`config.mk`:
```
export PLATFORM = ihp-sg13g2
export DESIGN_NAME = regfile_wb_arbiter
export DESIGN_NICKNAME = d
export VERILOG_FILES = /design/src/rtl/regfile_wb_arbiter.sv
export SDC_FILE = /design/constraint.sdc
export NUM_CORES = 1
export LEC_CHECK = 0
export BUFFER_PORTS_ARGS = -buffer_cell sg13g2_buf_2
export CAP_MARGIN = 20
export CORE_MARGIN = 22
export CORE_UTILIZATION = 45
export DETAILED_ROUTE_END_ITERATION = 10
export GPL_ROUTABILITY_DRIVEN = 0
export PLACE_DENSITY = 0.77
export SYNTH_ARGS = -nofsm -noshare
export SYNTH_HDL_FRONTEND = slang
export SYNTH_SLANG_ARGS = --single-unit
export TNS_END_PERCENT = 100
```
`constraint.sdc`:
```
create_clock -name clk -period 4.1 [get_ports clk]
set_input_delay 0.205 -clock clk [delete_from_list [all_inputs] [get_ports clk]]
set_output_delay 0.205 -clock clk [all_outputs]
set_load 0.01 [all_outputs]
```
`src/rtl/regfile_wb_arbiter.sv`:
```
// Round-robin arbiter sharing the register-file write port between ALU and load writeback.
// Optional REG_ZERO_LOCK_EN: transfers to address 0 are accepted but never written or forwarded.
module regfile_wb_arbiter #(
  parameter int AW = 6,
  parameter int DW = 32,
  parameter int CW = 16
) (
  input  logic          clk,
  input  logic          rst,
  input  logic          v0,
  input  logic [AW-1:0] a0,
  input  logic [DW-1:0] d0,
  output logic          rdy0,
  input  logic          v1,
  input  logic [AW-1:0] a1,
  input  logic [DW-1:0] d1,
  output logic          rdy1,
  output logic          write,
  output logic [AW-1:0] rd_a,
  output logic [DW-1:0] rd,
  input  logic [AW-1:0] fwd_a,
  output logic          fwd_hit,
  output logic [DW-1:0] fwd_data,
  output logic [CW-1:0] stall0,
  output logic [CW-1:0] stall1
);

  localparam logic [CW-1:0] STALL_MAX = {CW{1'b1}};

  // last remembers the most recent winner; reset to 1 so requester 0 wins first contention
  logic          last;
  logic          g0;
  logic          g1;
  logic          xfer;
  logic [AW-1:0] sel_a;
  logic [DW-1:0] sel_d;
  logic          wr_en;
  logic          fwd_match;

  always_comb begin
    g0 = 1'b0;
    g1 = 1'b0;
    if (!rst) begin
      if (v0 && v1) begin
        g0 = last;
        g1 = !last;
      end else begin
        g0 = v0;
        g1 = v1;
      end
    end
  end

  assign rdy0  = g0;
  assign rdy1  = g1;
  assign xfer  = g0 || g1;
  assign sel_a = g1 ? a1 : a0;
  assign sel_d = g1 ? d1 : d0;

`ifdef REG_ZERO_LOCK_EN
  assign wr_en     = (sel_a != '0);
  assign fwd_match = (rd_a == fwd_a) && (fwd_a != '0);
`else
  assign wr_en     = 1'b1;
  assign fwd_match = (rd_a == fwd_a);
`endif

  always_ff @(posedge clk or posedge rst) begin
    if (rst) begin
      write <= 1'b0;
      rd_a  <= '0;
      rd    <= '0;
      last  <= 1'b1;
    end else if (xfer) begin
      write <= wr_en;
      rd_a  <= sel_a;
      rd    <= sel_d;
      last  <= g1;
    end else begin
      write <= 1'b0;
    end
  end

  always_ff @(posedge clk or posedge rst) begin
    if (rst) begin
      stall0 <= '0;
      stall1 <= '0;
    end else begin
      if (v0 && !g0 && stall0 != STALL_MAX) stall0 <= stall0 + CW'(1);
      if (v1 && !g1 && stall1 != STALL_MAX) stall1 <= stall1 + CW'(1);
    end
  end

  // Forwarding looks at the registered write so readers see it before the negedge commit
  assign fwd_hit  = write && fwd_match;
  assign fwd_data = fwd_hit ? rd : '0;

endmodule

```
* Yosys cells after proc, flatten, opt, wreduce, memory -nomap -nowiden
Index checks and enable logic that the tools add are counted.
** Cells by class
- Reductions and logical operators :: 10
- Muxes and demuxes :: 8
- Equality and inequality tests :: 3
- $add $sub $neg :: 2
** Operators by type and width (number)
- two-way mux 32 bit :: 2
- adder 16 x 1 -> 16 bit (second input constant) :: 2
- != test 16 bit (second input constant) :: 2
- equality test 6 bit :: 1
- logical AND 1 bit :: 6
- two-way mux 6 bit :: 1
- two-way mux 1 bit :: 5
- logical NOT 1 bit :: 3
- logical OR 1 bit :: 1
** Storage, ports and cells
- Register bits after elaboration :: 72
- Output and inout port bits :: 106
- Logic and storage cells :: 29
- Input port bits :: 86

* Depth between registers and ports, before layout
Gate-level depths: netlist of run 1.
- Word-level depth :: 6
- Depth in mapped cells :: 6

* Worst setup path after synthesis of run 1
OpenSTA, ideal clock, no wires.
- Kind :: input to register
- Start point :: input port rst
- End point :: register stall1[6]
- Buffers on the path :: 1
- Required time :: 3978 ps
- Path slack :: 1979 ps
- Stages :: 5
- Data arrival time :: 1999 ps
- Path through :: inv_1 -> a21oi_1 -> buf_2 -> nand4_1 -> mux2_1
** On the way
- Longest elaborated chain between the ends :: 4
** RTL lines
- start, declared :: RTL line 9 : input logic rst,
- two-way mux 1 bit :: RTL line 43 : if (!rst) begin
- logical NOT 1 bit :: RTL line 90 : if (v1 && !g1 && stall1 != STALL_MAX) stall1 <= stall1 + CW'(1);
- logical AND 1 bit (2 in series) :: RTL line 90
- end signal, assigned :: RTL line 90
- end, declared :: RTL line 25 : output logic [CW-1:0] stall1
Every way passes these cells.
A chain may end at the register's enable or synchronous reset.

* Final worst setup path of run 1
- Start point :: register rd_a[2]
- End point :: output port fwd_data[14]
** On the way
- Longest elaborated chain between the ends :: 3
** RTL lines
- start, declared :: RTL line 19 : output logic [AW-1:0] rd_a,
- start signal, assigned :: RTL line 76 : rd_a <= sel_a;
- equality test 6 bit :: RTL line 65 : assign fwd_match = (rd_a == fwd_a);
- logical AND 1 bit :: RTL line 95 : assign fwd_hit = write && fwd_match;
- two-way mux 32 bit :: RTL line 96 : assign fwd_data = fwd_hit ? rd : '0;
- end, declared :: RTL line 23 : output logic [DW-1:0] fwd_data,
Every way passes these cells.

==> results of run 1 <==
==> synth_stat cells, types with 4 or more instances <==
cell type	count
mux2_1	87
dfrbpq_1	72
and2_1	39
nand4_1	19
nand2_1	13
xnor2_1	12
a21oi_1	11
nand3_1	10
inv_1	8
nor2_1	8
o21ai_1	8
and4_1	5
buf_2	5
buf_1	4
xor2_1	4
==> worst reg2reg max path: stages (launching register included) <==
cell and delay, ps:
dfrbpq_1 240, nor2b_1 90, nor2_1 330, buf_1 300, buf_1 270, mux2_1 220, mux2_1 120
==> how the worst max path moves through the flow <==
| stage | start | to | slack (ps) | cells after the start |
|---|---|---|---|---|
| 2_1_floorplan | rst | stall1[6]$_DFFE_PP0P_ | 1980 | 5 |
| 3_3_place_gp | v0 | rd[4]$_DFFE_PP0P_ | 2310 | 7 |
| 3_5_place_dp | v0 | rd[8]$_DFFE_PP0P_ | 2300 | 7 |
| 4_1_cts | rd_a[2]$_DFFE_PP0P_ | fwd_data[14] | 2040 | 9 |
| 5_1_grt | rd_a[2]$_DFFE_PP0P_ | fwd_data[14] | 1850 | 9 |
| 6_report | rd_a[2]$_DFFE_PP0P_ | fwd_data[14] | 2060 | 9 |
==> final cells by class <==
cell class / instances / area [um^2] / area share, %
repair buffers: 218 / 1930 / 21.4
clock buffers: 17 / 392 / 4.35
inverters: 8 / 43.5 / 0.483
flip-flops and latches: 72 / 3530 / 39.1
clock inverters: 8 / 43.5 / 0.483
multi-input cells: 234 / 3080 / 34.2
==> cells by family after synthesis <==
| group | after synthesis | share of synthesized area (%) |
|---|---|---|
| and+or+nand+nor | 109 | 15.6 |
| muxes | 87 | 23.1 |
| DFF | 72 | 51.6 |
| AOI/OAI and AO/OA | 22 | 3.08 |
| buffers and inverters | 22 | 3.19 |
| xor gates and xnor gates | 16 | 3.40 |
==> power by group <==
group	internal, mW	switching [mW]	total, mW
registers	1.11	0.0888	1.20
logic	0.187	0.154	0.341
clock network	0.300	0.188	0.488
total	1.59	0.431	2.02
==> registers in the layout (all words and copies together) (netlist names) <==
register	count
rd	32
rd_a	6
stall0	16
stall1	16
last	1
write	1
==> metal layers <==
layer | wire [um] | up-vias | track usage (%)
Metal5 | 0 | - | 0
Metal4 | 245 | 0 | 0.209
Metal3 | 7220 | 35 | 12.2
Metal2 | 9150 | 1472 | 20.3
Metal1 | - | 1672 | -
==> per-stage QoR <==
step                      utilization (%)  setup slack [ps]  total power, mW  std cells  instance area, um^2
after floorplan                         -              1980             1.37        328                 6830
after global placement               57.8              2310             1.53        532                 8580
after detailed placement             57.8              2300             1.55        532                 8580
after CTS                            60.7              2040             2.04        557                 9020
after global routing                 60.7              1850             2.11        557                 9020
final                                60.7              2060             2.02        557                 9020
==> reports/qor.yml, run 1 <==
antenna_found_initial: 0
worstPathRequired_ps: 3890
min-delay-path-class: "in -> reg"
yosysWarnings: 1
root_buffer: "buf_4"
fin_tns_setup_ps: 0
synth-seq-cells: 72
hpwl_um: 13900
worst_path_dominant_cell_family: "buffers and inverters"
worstPathArrival_ps: 1840
die_area_um2: 28000
yosysTopAreaCell: "dfrbpq_1"
drive_above_1_share_pct: 38.1
io_buffers: 191
die_h_um: 167
ys.flop_type: "dfrbpq_1"
tightest_slew_ps: 400
final_cell_mix: "buf_2, mux2_1, dfrbpq_1"
rr_startpoint: "last$_DFFE_PP1P_"
grt_pass1_wl_um: 24700
timing.rr.end: "rd[24]$_DFFE_PP0P_"
cts_tree: "done"
cpMostUsedCell: "buf_1"
viasPerCell: 5.71
crit_chain: "xnor2_1 -> nand4_1 -> nor4_2 -> buf_1 -> buf_1 -> buf_1 -> buf_1 -> and2_1 -> buf_2"
mostFrequentLayoutCell: "buf_2"
finalSetupViolCount: 0
start_util_pct: 45.9
ir_drop_v: 0.00322
slew_violations: 0
slew_headroom_pct: 84.1
leakage_nw: 427
grt_max_degree: 17
fanout_violations: 1
worst-r2r-setup-slack_ps: 2430
holdWs_ps: 112
drc: 0
synthTopCellsByArea: "dfrbpq_1, mux2_1, and2_1, nand4_1, xnor2_1"
postCtsHoldBufs: 0
rows: 32
syn_inst: 328
grt_pass1_vias: 3326
power_density_nw_per_um2: 224
finClkSkew_ps: 3.07
core_um2: 14900
path_clk_slew_ps: 30
hold_path_end: "last$_DFFE_PP1P_"
min_path_cells: 3
min_period_ps: 2040
finalHoldViolations: 0
overflow: 0
nets: 637
drtPass1Iterations: 4
max_cap_violations: 0
tap_cells: 0
gr-usage-all-layers_pct: 7.92
synth.top_cell.area_share_pct: 51.6
ys_types: 26
die_x_um: 167
endpoint_kind: "primary output"
cts_buffer_depth: 2
worstPathMaxFanout: 8
post-cts-setup-buffers: 0
period_share_pct: 49.8
clock_sinks: 72
io_pins: 192
wl_um: 16600
syn_area_um2: 6830
avgRoutedWirePerCell_um: 29.8
failed_checks: "fanout limit"
diodes: 0
clk_latency_ps: 330
crit_type: "reg -> out"
status: "complete, but fails checks"
synth_nets: 414
start_kind: "flop"
r2r_cells: 6
clock.fmax_mhz: 490
synth.avg_cell_area_um2: 20.8
fillers: 777
postRouteAntennaNets: 0
ctsResizeCount: 0
numCtsBuffers: 17
h-tree-depth: 4
drt_iter0_markers: 134
cp_slowest_cell: "dfrbpq_1"
area_growth_pct: 32.1
crit_buf_inv: 5
min_from: "v0"
rsz0062_at_grt: "no"
max_stage_delay_ps: 220
num_vias: 3179
yosysSeqAreaShare_pct: 51.6
Power figures use the tool's default switching activity.
==> run 2, diff against run 1 <==
clock period = 1.9 ns   (was 4.1 ns; I/O delays follow)
==> run 2 against run 1 <==
The run still ends with fanout limit unresolved; critical path depth down 3; hold slack worse by 73 ps; global-route usage up 0.34 points; flip-flop and latch count unchanged; sequential power up 120%.
==> reports/qor.yml, run 2 (synthesis results as in run 1) <==
status: "complete, but fails checks"
failed_checks: "fanout limit"
period_share_pct: 88.2
grt_pass1_vias: 3420  # +2.8%
reg_top3: "rd (32), stall0 (16), stall1 (16)"
min_period_ps: 1680
h-tree-depth: 4  # unchanged
min-delay-path-class: "in -> reg"
ctsResizeCount: 0  # unchanged
power_density_nw_per_um2: 482  # +110%
grt_pass1_wl_um: 25700  # +4.1%
grt_max_degree: 17  # unchanged
die_h_um: 167  # unchanged
viasPerCell: 5.69  # -0.34%
tap_cells: 0  # unchanged
area_growth_pct: 32.8
die_area_um2: 28000  # unchanged
postRouteAntennaNets: 0  # unchanged
numCtsBuffers: 17  # unchanged
die_x_um: 167  # unchanged
clock_sinks: 72  # unchanged
num_vias: 3191  # +0.38%
rsz0062_at_grt: "no"
avgRoutedWirePerCell_um: 30.3  # +1.7%
top_register: "rd"
slew_headroom_pct: 82.6  # -1.5 points
io_pins: 192  # unchanged
endpoint_kind: "primary output"
largest_reg_flops: 32  # unchanged
drt_iter0_markers: 187  # +40%
drc: 0  # unchanged
clk_latency_ps: 330  # about the same
clock.fmax_mhz: 597
fillers: 754  # -3.0%
finClkSkew_ps: 2.58  # -0.486 ps
finalHoldViolations: 0  # unchanged
nets: 641  # +0.63%
slew_violations: 0  # unchanged
crit_type: "reg -> out"
cts_buffer_depth: 2  # unchanged
diodes: 0  # unchanged
root_buffer: "buf_4"
wl_um: 17000  # +2.4%
start_kind: "flop"
worstPathArrival_ps: 1580  # -260 ps
cts_tree: "done"
final_cell_mix: "buf_2, mux2_1, dfrbpq_1"
holdWs_ps: 39.8  # -72.5 ps
max_cap_violations: 0  # unchanged
rows: 32  # unchanged
ir_drop_v: 0.00651  # +100%
overflow: 0  # unchanged
start_util_pct: 45.9  # unchanged
gr-usage-all-layers_pct: 8.26  # +0.34 points
core_um2: 14900  # unchanged
worstPathMaxFanout: 8  # unchanged
antenna_found_initial: 0  # unchanged
drive_above_1_share_pct: 39.2  # +1.2 points
fin_tns_setup_ps: 0  # unchanged
fanout_violations: 1  # unchanged
path_clk_slew_ps: 30  # about the same
leakage_nw: 428  # +0.14%
tightest_slew_ps: 438  # +37.9 ps
worstPathRequired_ps: 1800  # -2090 ps
drtPass1Iterations: 4  # unchanged
io_buffers: 191  # unchanged
finalSetupViolCount: 0  # unchanged
hpwl_um: 14200  # +2.4%
mostFrequentLayoutCell: "buf_2"
==> run 2: cell types whose count changed in the layout (fill, tap and decap cells not counted) <==
cell,before,now
inv_2,0,1
buf_1,27,23
dlygate4sd3_1,0,1
inv_1,16,15
buf_2,191,198
==> run 2: layout make-up <==
cell class	instances	area [um^2]	area share, %
sequential	72	3530	38.9
multi-input combinational	234	3080	34.0
timing repair buffer	222	1980	21.8
clock buffer	17	392	4.32
inverter	8	45.4	0.500
clock inverter	8	43.5	0.480
==> run 2: stage by stage <==
stage	utilization [%]	setup WS, ps	cell area, um^2	total power [mW]	std cells
CTS	61.0	175	9070	4.41	561
global placement	58.0	582	8620	3.31	535
finish	61.0	224	9070	4.38	561
global route	61.0	27.8	9070	4.56	561
floorplan	-	466	6830	2.94	328
detailed placement	58.0	510	8620	3.34	535
==> run 2: repair_timing <==
item                                    4_1_cts  5_1_grt
endpoints found under the setup margin        0        0
setup buffers                                 0        0
endpoints found under the hold margin         2        0
hold buffers                                  1        0
==> run 2: worst paths after layout <==
kind                                             start                endpoint  slack (ps)  cells past startpoint
worst max-delay path               rd_a[2]$_DFFE_PP0P_            fwd_data[21]         220                      6
worst min-delay path                            d1[17]      rd[17]$_DFFE_PP0P_          40                      3
worst max register to register        last$_DFFE_PP1P_      rd[16]$_DFFE_PP0P_         510                      6
worst min register to register  stall1[10]$_DFFE_PP0P_  stall1[10]$_DFFE_PP0P_         300                      1
max in group asynchronous                          rst      rd[15]$_DFFE_PP0P_        1100                      5
min in group asynchronous                          rst   stall0[0]$_DFFE_PP0P_         220                      3
==> run 2: per-layer routing <==
metal   GRT usage, %  wire length, um  up-vias
Metal3          12.5             7310       40
Metal4             0              246        0
Metal1             -                -     1683
Metal2          21.6             9460     1468
Metal5             0                0        -
==> run 2: critical path, cell delays in order (launching register included) <==
cell and delay [ps]:
dfrbpq_1 210, xnor2_1 110, nand4_1 150, nor4_2 370
buf_2 220, and2_1 110, buf_2 80
==> run 2: report_power, final <==
part | internal (mW) | switching [mW]
logic | 0.407 | 0.333
registers | 2.39 | 0.189
clock network | 0.646 | 0.414
==> run 3, diff against run 2 <==
ABC_AREA = 1   (was not set)
CORE_MARGIN = 20   (was 22)
PLACE_DENSITY = 0.76   (was 0.77)
REMOVE_ABC_BUFFERS = 1   (was not set)
==> run 3 against run 2 <==
The flow still finishes with violations (fanout limit); final area increased by 13%; wire length grew 17%; worst setup slack worse by 110 ps; hold slack lost 14 ps; utilization rose by 6.1 points; non-clock buffer count increased by 67; sequential power decreased by 4%; cell count rose by 38%; critical path depth is 7 higher; area after synthesis up 4.9%; critical path type is now reg -> reg.
==> reports/qor.yml, run 3 <==
drive_above_1_share_pct: 31.3  # -7.9 points
min-delay-path-class: "in -> reg"
wl_um: 19800  # +17%
largest_reg_flops: 32  # unchanged
slew_headroom_pct: 86.8  # +4.2 points
synthTopCellsByArea: "dfrbpq_1, o21ai_1, nand2_1, a21o_1, nor2_1"
start_kind: "flop"
grt_pass1_wl_um: 29800  # +16%
failed_checks: "fanout limit"
period_share_pct: 94.0  # +5.8 points
yosysSeqAreaShare_pct: 49.3  # -2.4 points
worstPathMaxFanout: 8  # unchanged
syn_area_um2: 7160  # +4.9%
tightest_slew_ps: 331  # -106 ps
final-instance-count-excl-fill: 774  # +38%
clock.fmax_mhz: 560  # -6.2%
max_cap_violations: 0  # unchanged
die_h_um: 166  # -0.62%
crit_type: "reg -> reg"
gr-usage-all-layers_pct: 9.52  # +1.3 points
ir_drop_v: 0.00857  # +31%
min_period_ps: 1790  # +110 ps
nets: 854  # +33%
area_growth_pct: 42.6
cts_buffer_depth: 2  # unchanged
tap_cells: 0  # unchanged
reg_top3: "rd (32), stall0 (16), stall1 (16)"
top_register: "rd"
status: "complete, but fails checks"
grt_max_degree: 17  # unchanged
synth.avg_cell_area_um2: 14.8  # -29%
ys_types: 24  # -7.7%
ys.flop_type: "dfrbpq_1"
finalHoldViolations: 0  # unchanged
slew_violations: 0  # unchanged
diodes: 0  # unchanged
leakage_nw: 394  # -7.9%
antenna_found_initial: 0  # unchanged
synth_commonest_cells: "o21ai_1, dfrbpq_1, nand2_1"
grt_pass1_vias: 4292  # +25%
clk_latency_ps: 330  # about the same
avgRoutedWirePerCell_um: 25.6  # -16%
yosysMostFrequentCell: "o21ai_1"
cp_slowest_cell: "dfrbpq_1"
worstPathRequired_ps: 2110  # +310 ps
yosysWarnings: 1  # unchanged
crit_chain: "nand2_2 -> nor3_2 -> nand4_1 -> nor3_2 -> nand4_1 -> buf_2 -> nor3_2 -> nand3_1 -> buf_1 -> buf_2 -> nand2_1 -> nand2_1 -> nand2_1"
path_clk_slew_ps: 30  # about the same
rsz0062_at_grt: "yes"
place_area_um2: 9060  # +5.1%
finClkSkew_ps: 2.93  # +0.351 ps
core_um2: 15200  # +2.3%
clock_sinks: 72  # unchanged
endpoint_kind: "flop"
yosysTopAreaCell: "dfrbpq_1"
drt_iter0_markers: 214  # +14%
cts_tree: "done"
io_pins: 192  # unchanged
rows: 32  # unchanged
final_cell_mix: "buf_2, o21ai_1, inv_1"
worstPathArrival_ps: 1990  # +410 ps
finalSetupViolCount: 0  # unchanged
design_area_um2: 10200  # +13%
power_density_nw_per_um2: 427  # -11%
drtPass1Iterations: 4  # unchanged
synth.top_cell.area_share_pct: 49.3  # -2.4 points
max_stage_delay_ps: 230  # -140 ps
start_util_pct: 47.1  # +1.1 points
die_x_um: 166  # -0.62%
io_buffers: 191  # unchanged
h-tree-depth: 4  # unchanged
drc: 0  # unchanged
overflow: 0  # unchanged
place_inst: 703  # +31%
holdWs_ps: 25.7  # -14.1 ps
viasPerCell: 5.47  # -3.8%
die_area_um2: 27600  # -1.2%
syn_inst: 485  # +48%
root_buffer: "buf_4"
fanout_violations: 1  # unchanged
numCtsBuffers: 17  # unchanged
mostFrequentLayoutCell: "buf_2"
postRouteAntennaNets: 0  # unchanged
hpwl_um: 15400  # +8.2%
worst-r2r-setup-slack_ps: 110  # -400 ps
synth-seq-cells: 72  # unchanged
num_vias: 4237  # +33%
[run 3: cell count changes in the layout (fill, tap and decap cells not counted), sizes merged, moves of 19 or more]
cell	before	now
buf	238	265
inv	16	71
dlygate4sd3	1	41
nand2	13	82
nor2	8	54
and2	39	1
mux2	87	0
o21ai	8	74
a21o	3	34
nand3	10	29
[run 3: per-stage QoR]
step	utilization, %	total power, mW	worst slack [ps]	setup TNS [ps]
floorplan	-	2.86	-1250	-63040
global placement	59.6	3.23	181	0
detailed placement	59.6	3.25	63.0	0
CTS	66.6	4.37	50.7	0
global route	67.2	4.54	-19.8	-62.9
finish	67.2	4.36	114	0
[run 3: cells by family (layout without fill, tap and decap cells)]
| logic type | count (synthesis) | after routing | synth area share [%] |
|---|---|---|---|
| AO/OA/AOI/OAI | 120 | 120 | 17.0 |
| flip-flops | 72 | 72 | 49.3 |
| AND/OR/NAND/NOR | 184 | 184 | 21.5 |
| XOR/XNOR | 21 | 21 | 4.26 |
| buffers and inverters | 88 | 377 | 7.98 |
[run 3: per-layer routing]
metal | vias up | routed length (um) | GRT usage (%)
Metal1 | 2195 | - | -
Metal2 | 1924 | 10000 | 23.4
Metal3 | 118 | 9250 | 15.5
Metal4 | 0 | 565 | 0.0487
Metal5 | - | 0 | 0
[run 3: what timing repair did]
| item | 4_1_cts | 5_1_grt |
|---|---|---|
| setup buffers | 0 | 5 |
| hold endpoints to repair | 35 | 2 |
| hold buffers | 39 | 2 |
| setup endpoints to repair | 0 | 21 |
| gates resized for setup | 0 | 4 |
[run 3: area by class of cell]
class | instances | area [um^2]
fill | 727 | 5000
sequential | 72 | 3530
multi-input combinational | 325 | 3060
timing repair buffer | 289 | 2840
clock buffer | 17 | 392
inverter | 63 | 343
clock inverter | 8 | 43.5
[run 3: path summary, 6_finish.rpt]
kind	from	cells past startpoint	endpoint
worst max-delay path	stall0[0]$_DFFE_PP0P_	13	stall0[3]$_DFFE_PP0P_
worst min-delay path	d1[13]	3	rd[13]$_DFFE_PP0P_
worst max register to register	stall0[0]$_DFFE_PP0P_	13	stall0[3]$_DFFE_PP0P_
worst min register to register	stall0[7]$_DFFE_PP0P_	2	stall0[7]$_DFFE_PP0P_
max in group asynchronous	rst	5	stall0[9]$_DFFE_PP0P_
min in group asynchronous	rst	2	last$_DFFE_PP1P_
[run 3: worst max-delay path: cells and delay by family (launching register included)]
family	cells	cell delay (ps)
buffers and inverters	3	390
flip-flops	1	230
AND/OR/NAND/NOR	10	1050
[run 3: power breakdown]
part	internal [mW]	total (mW)	switching, mW
registers	2.36	2.48	0.129
logic	0.402	0.824	0.422
clock network	0.646	1.05	0.407
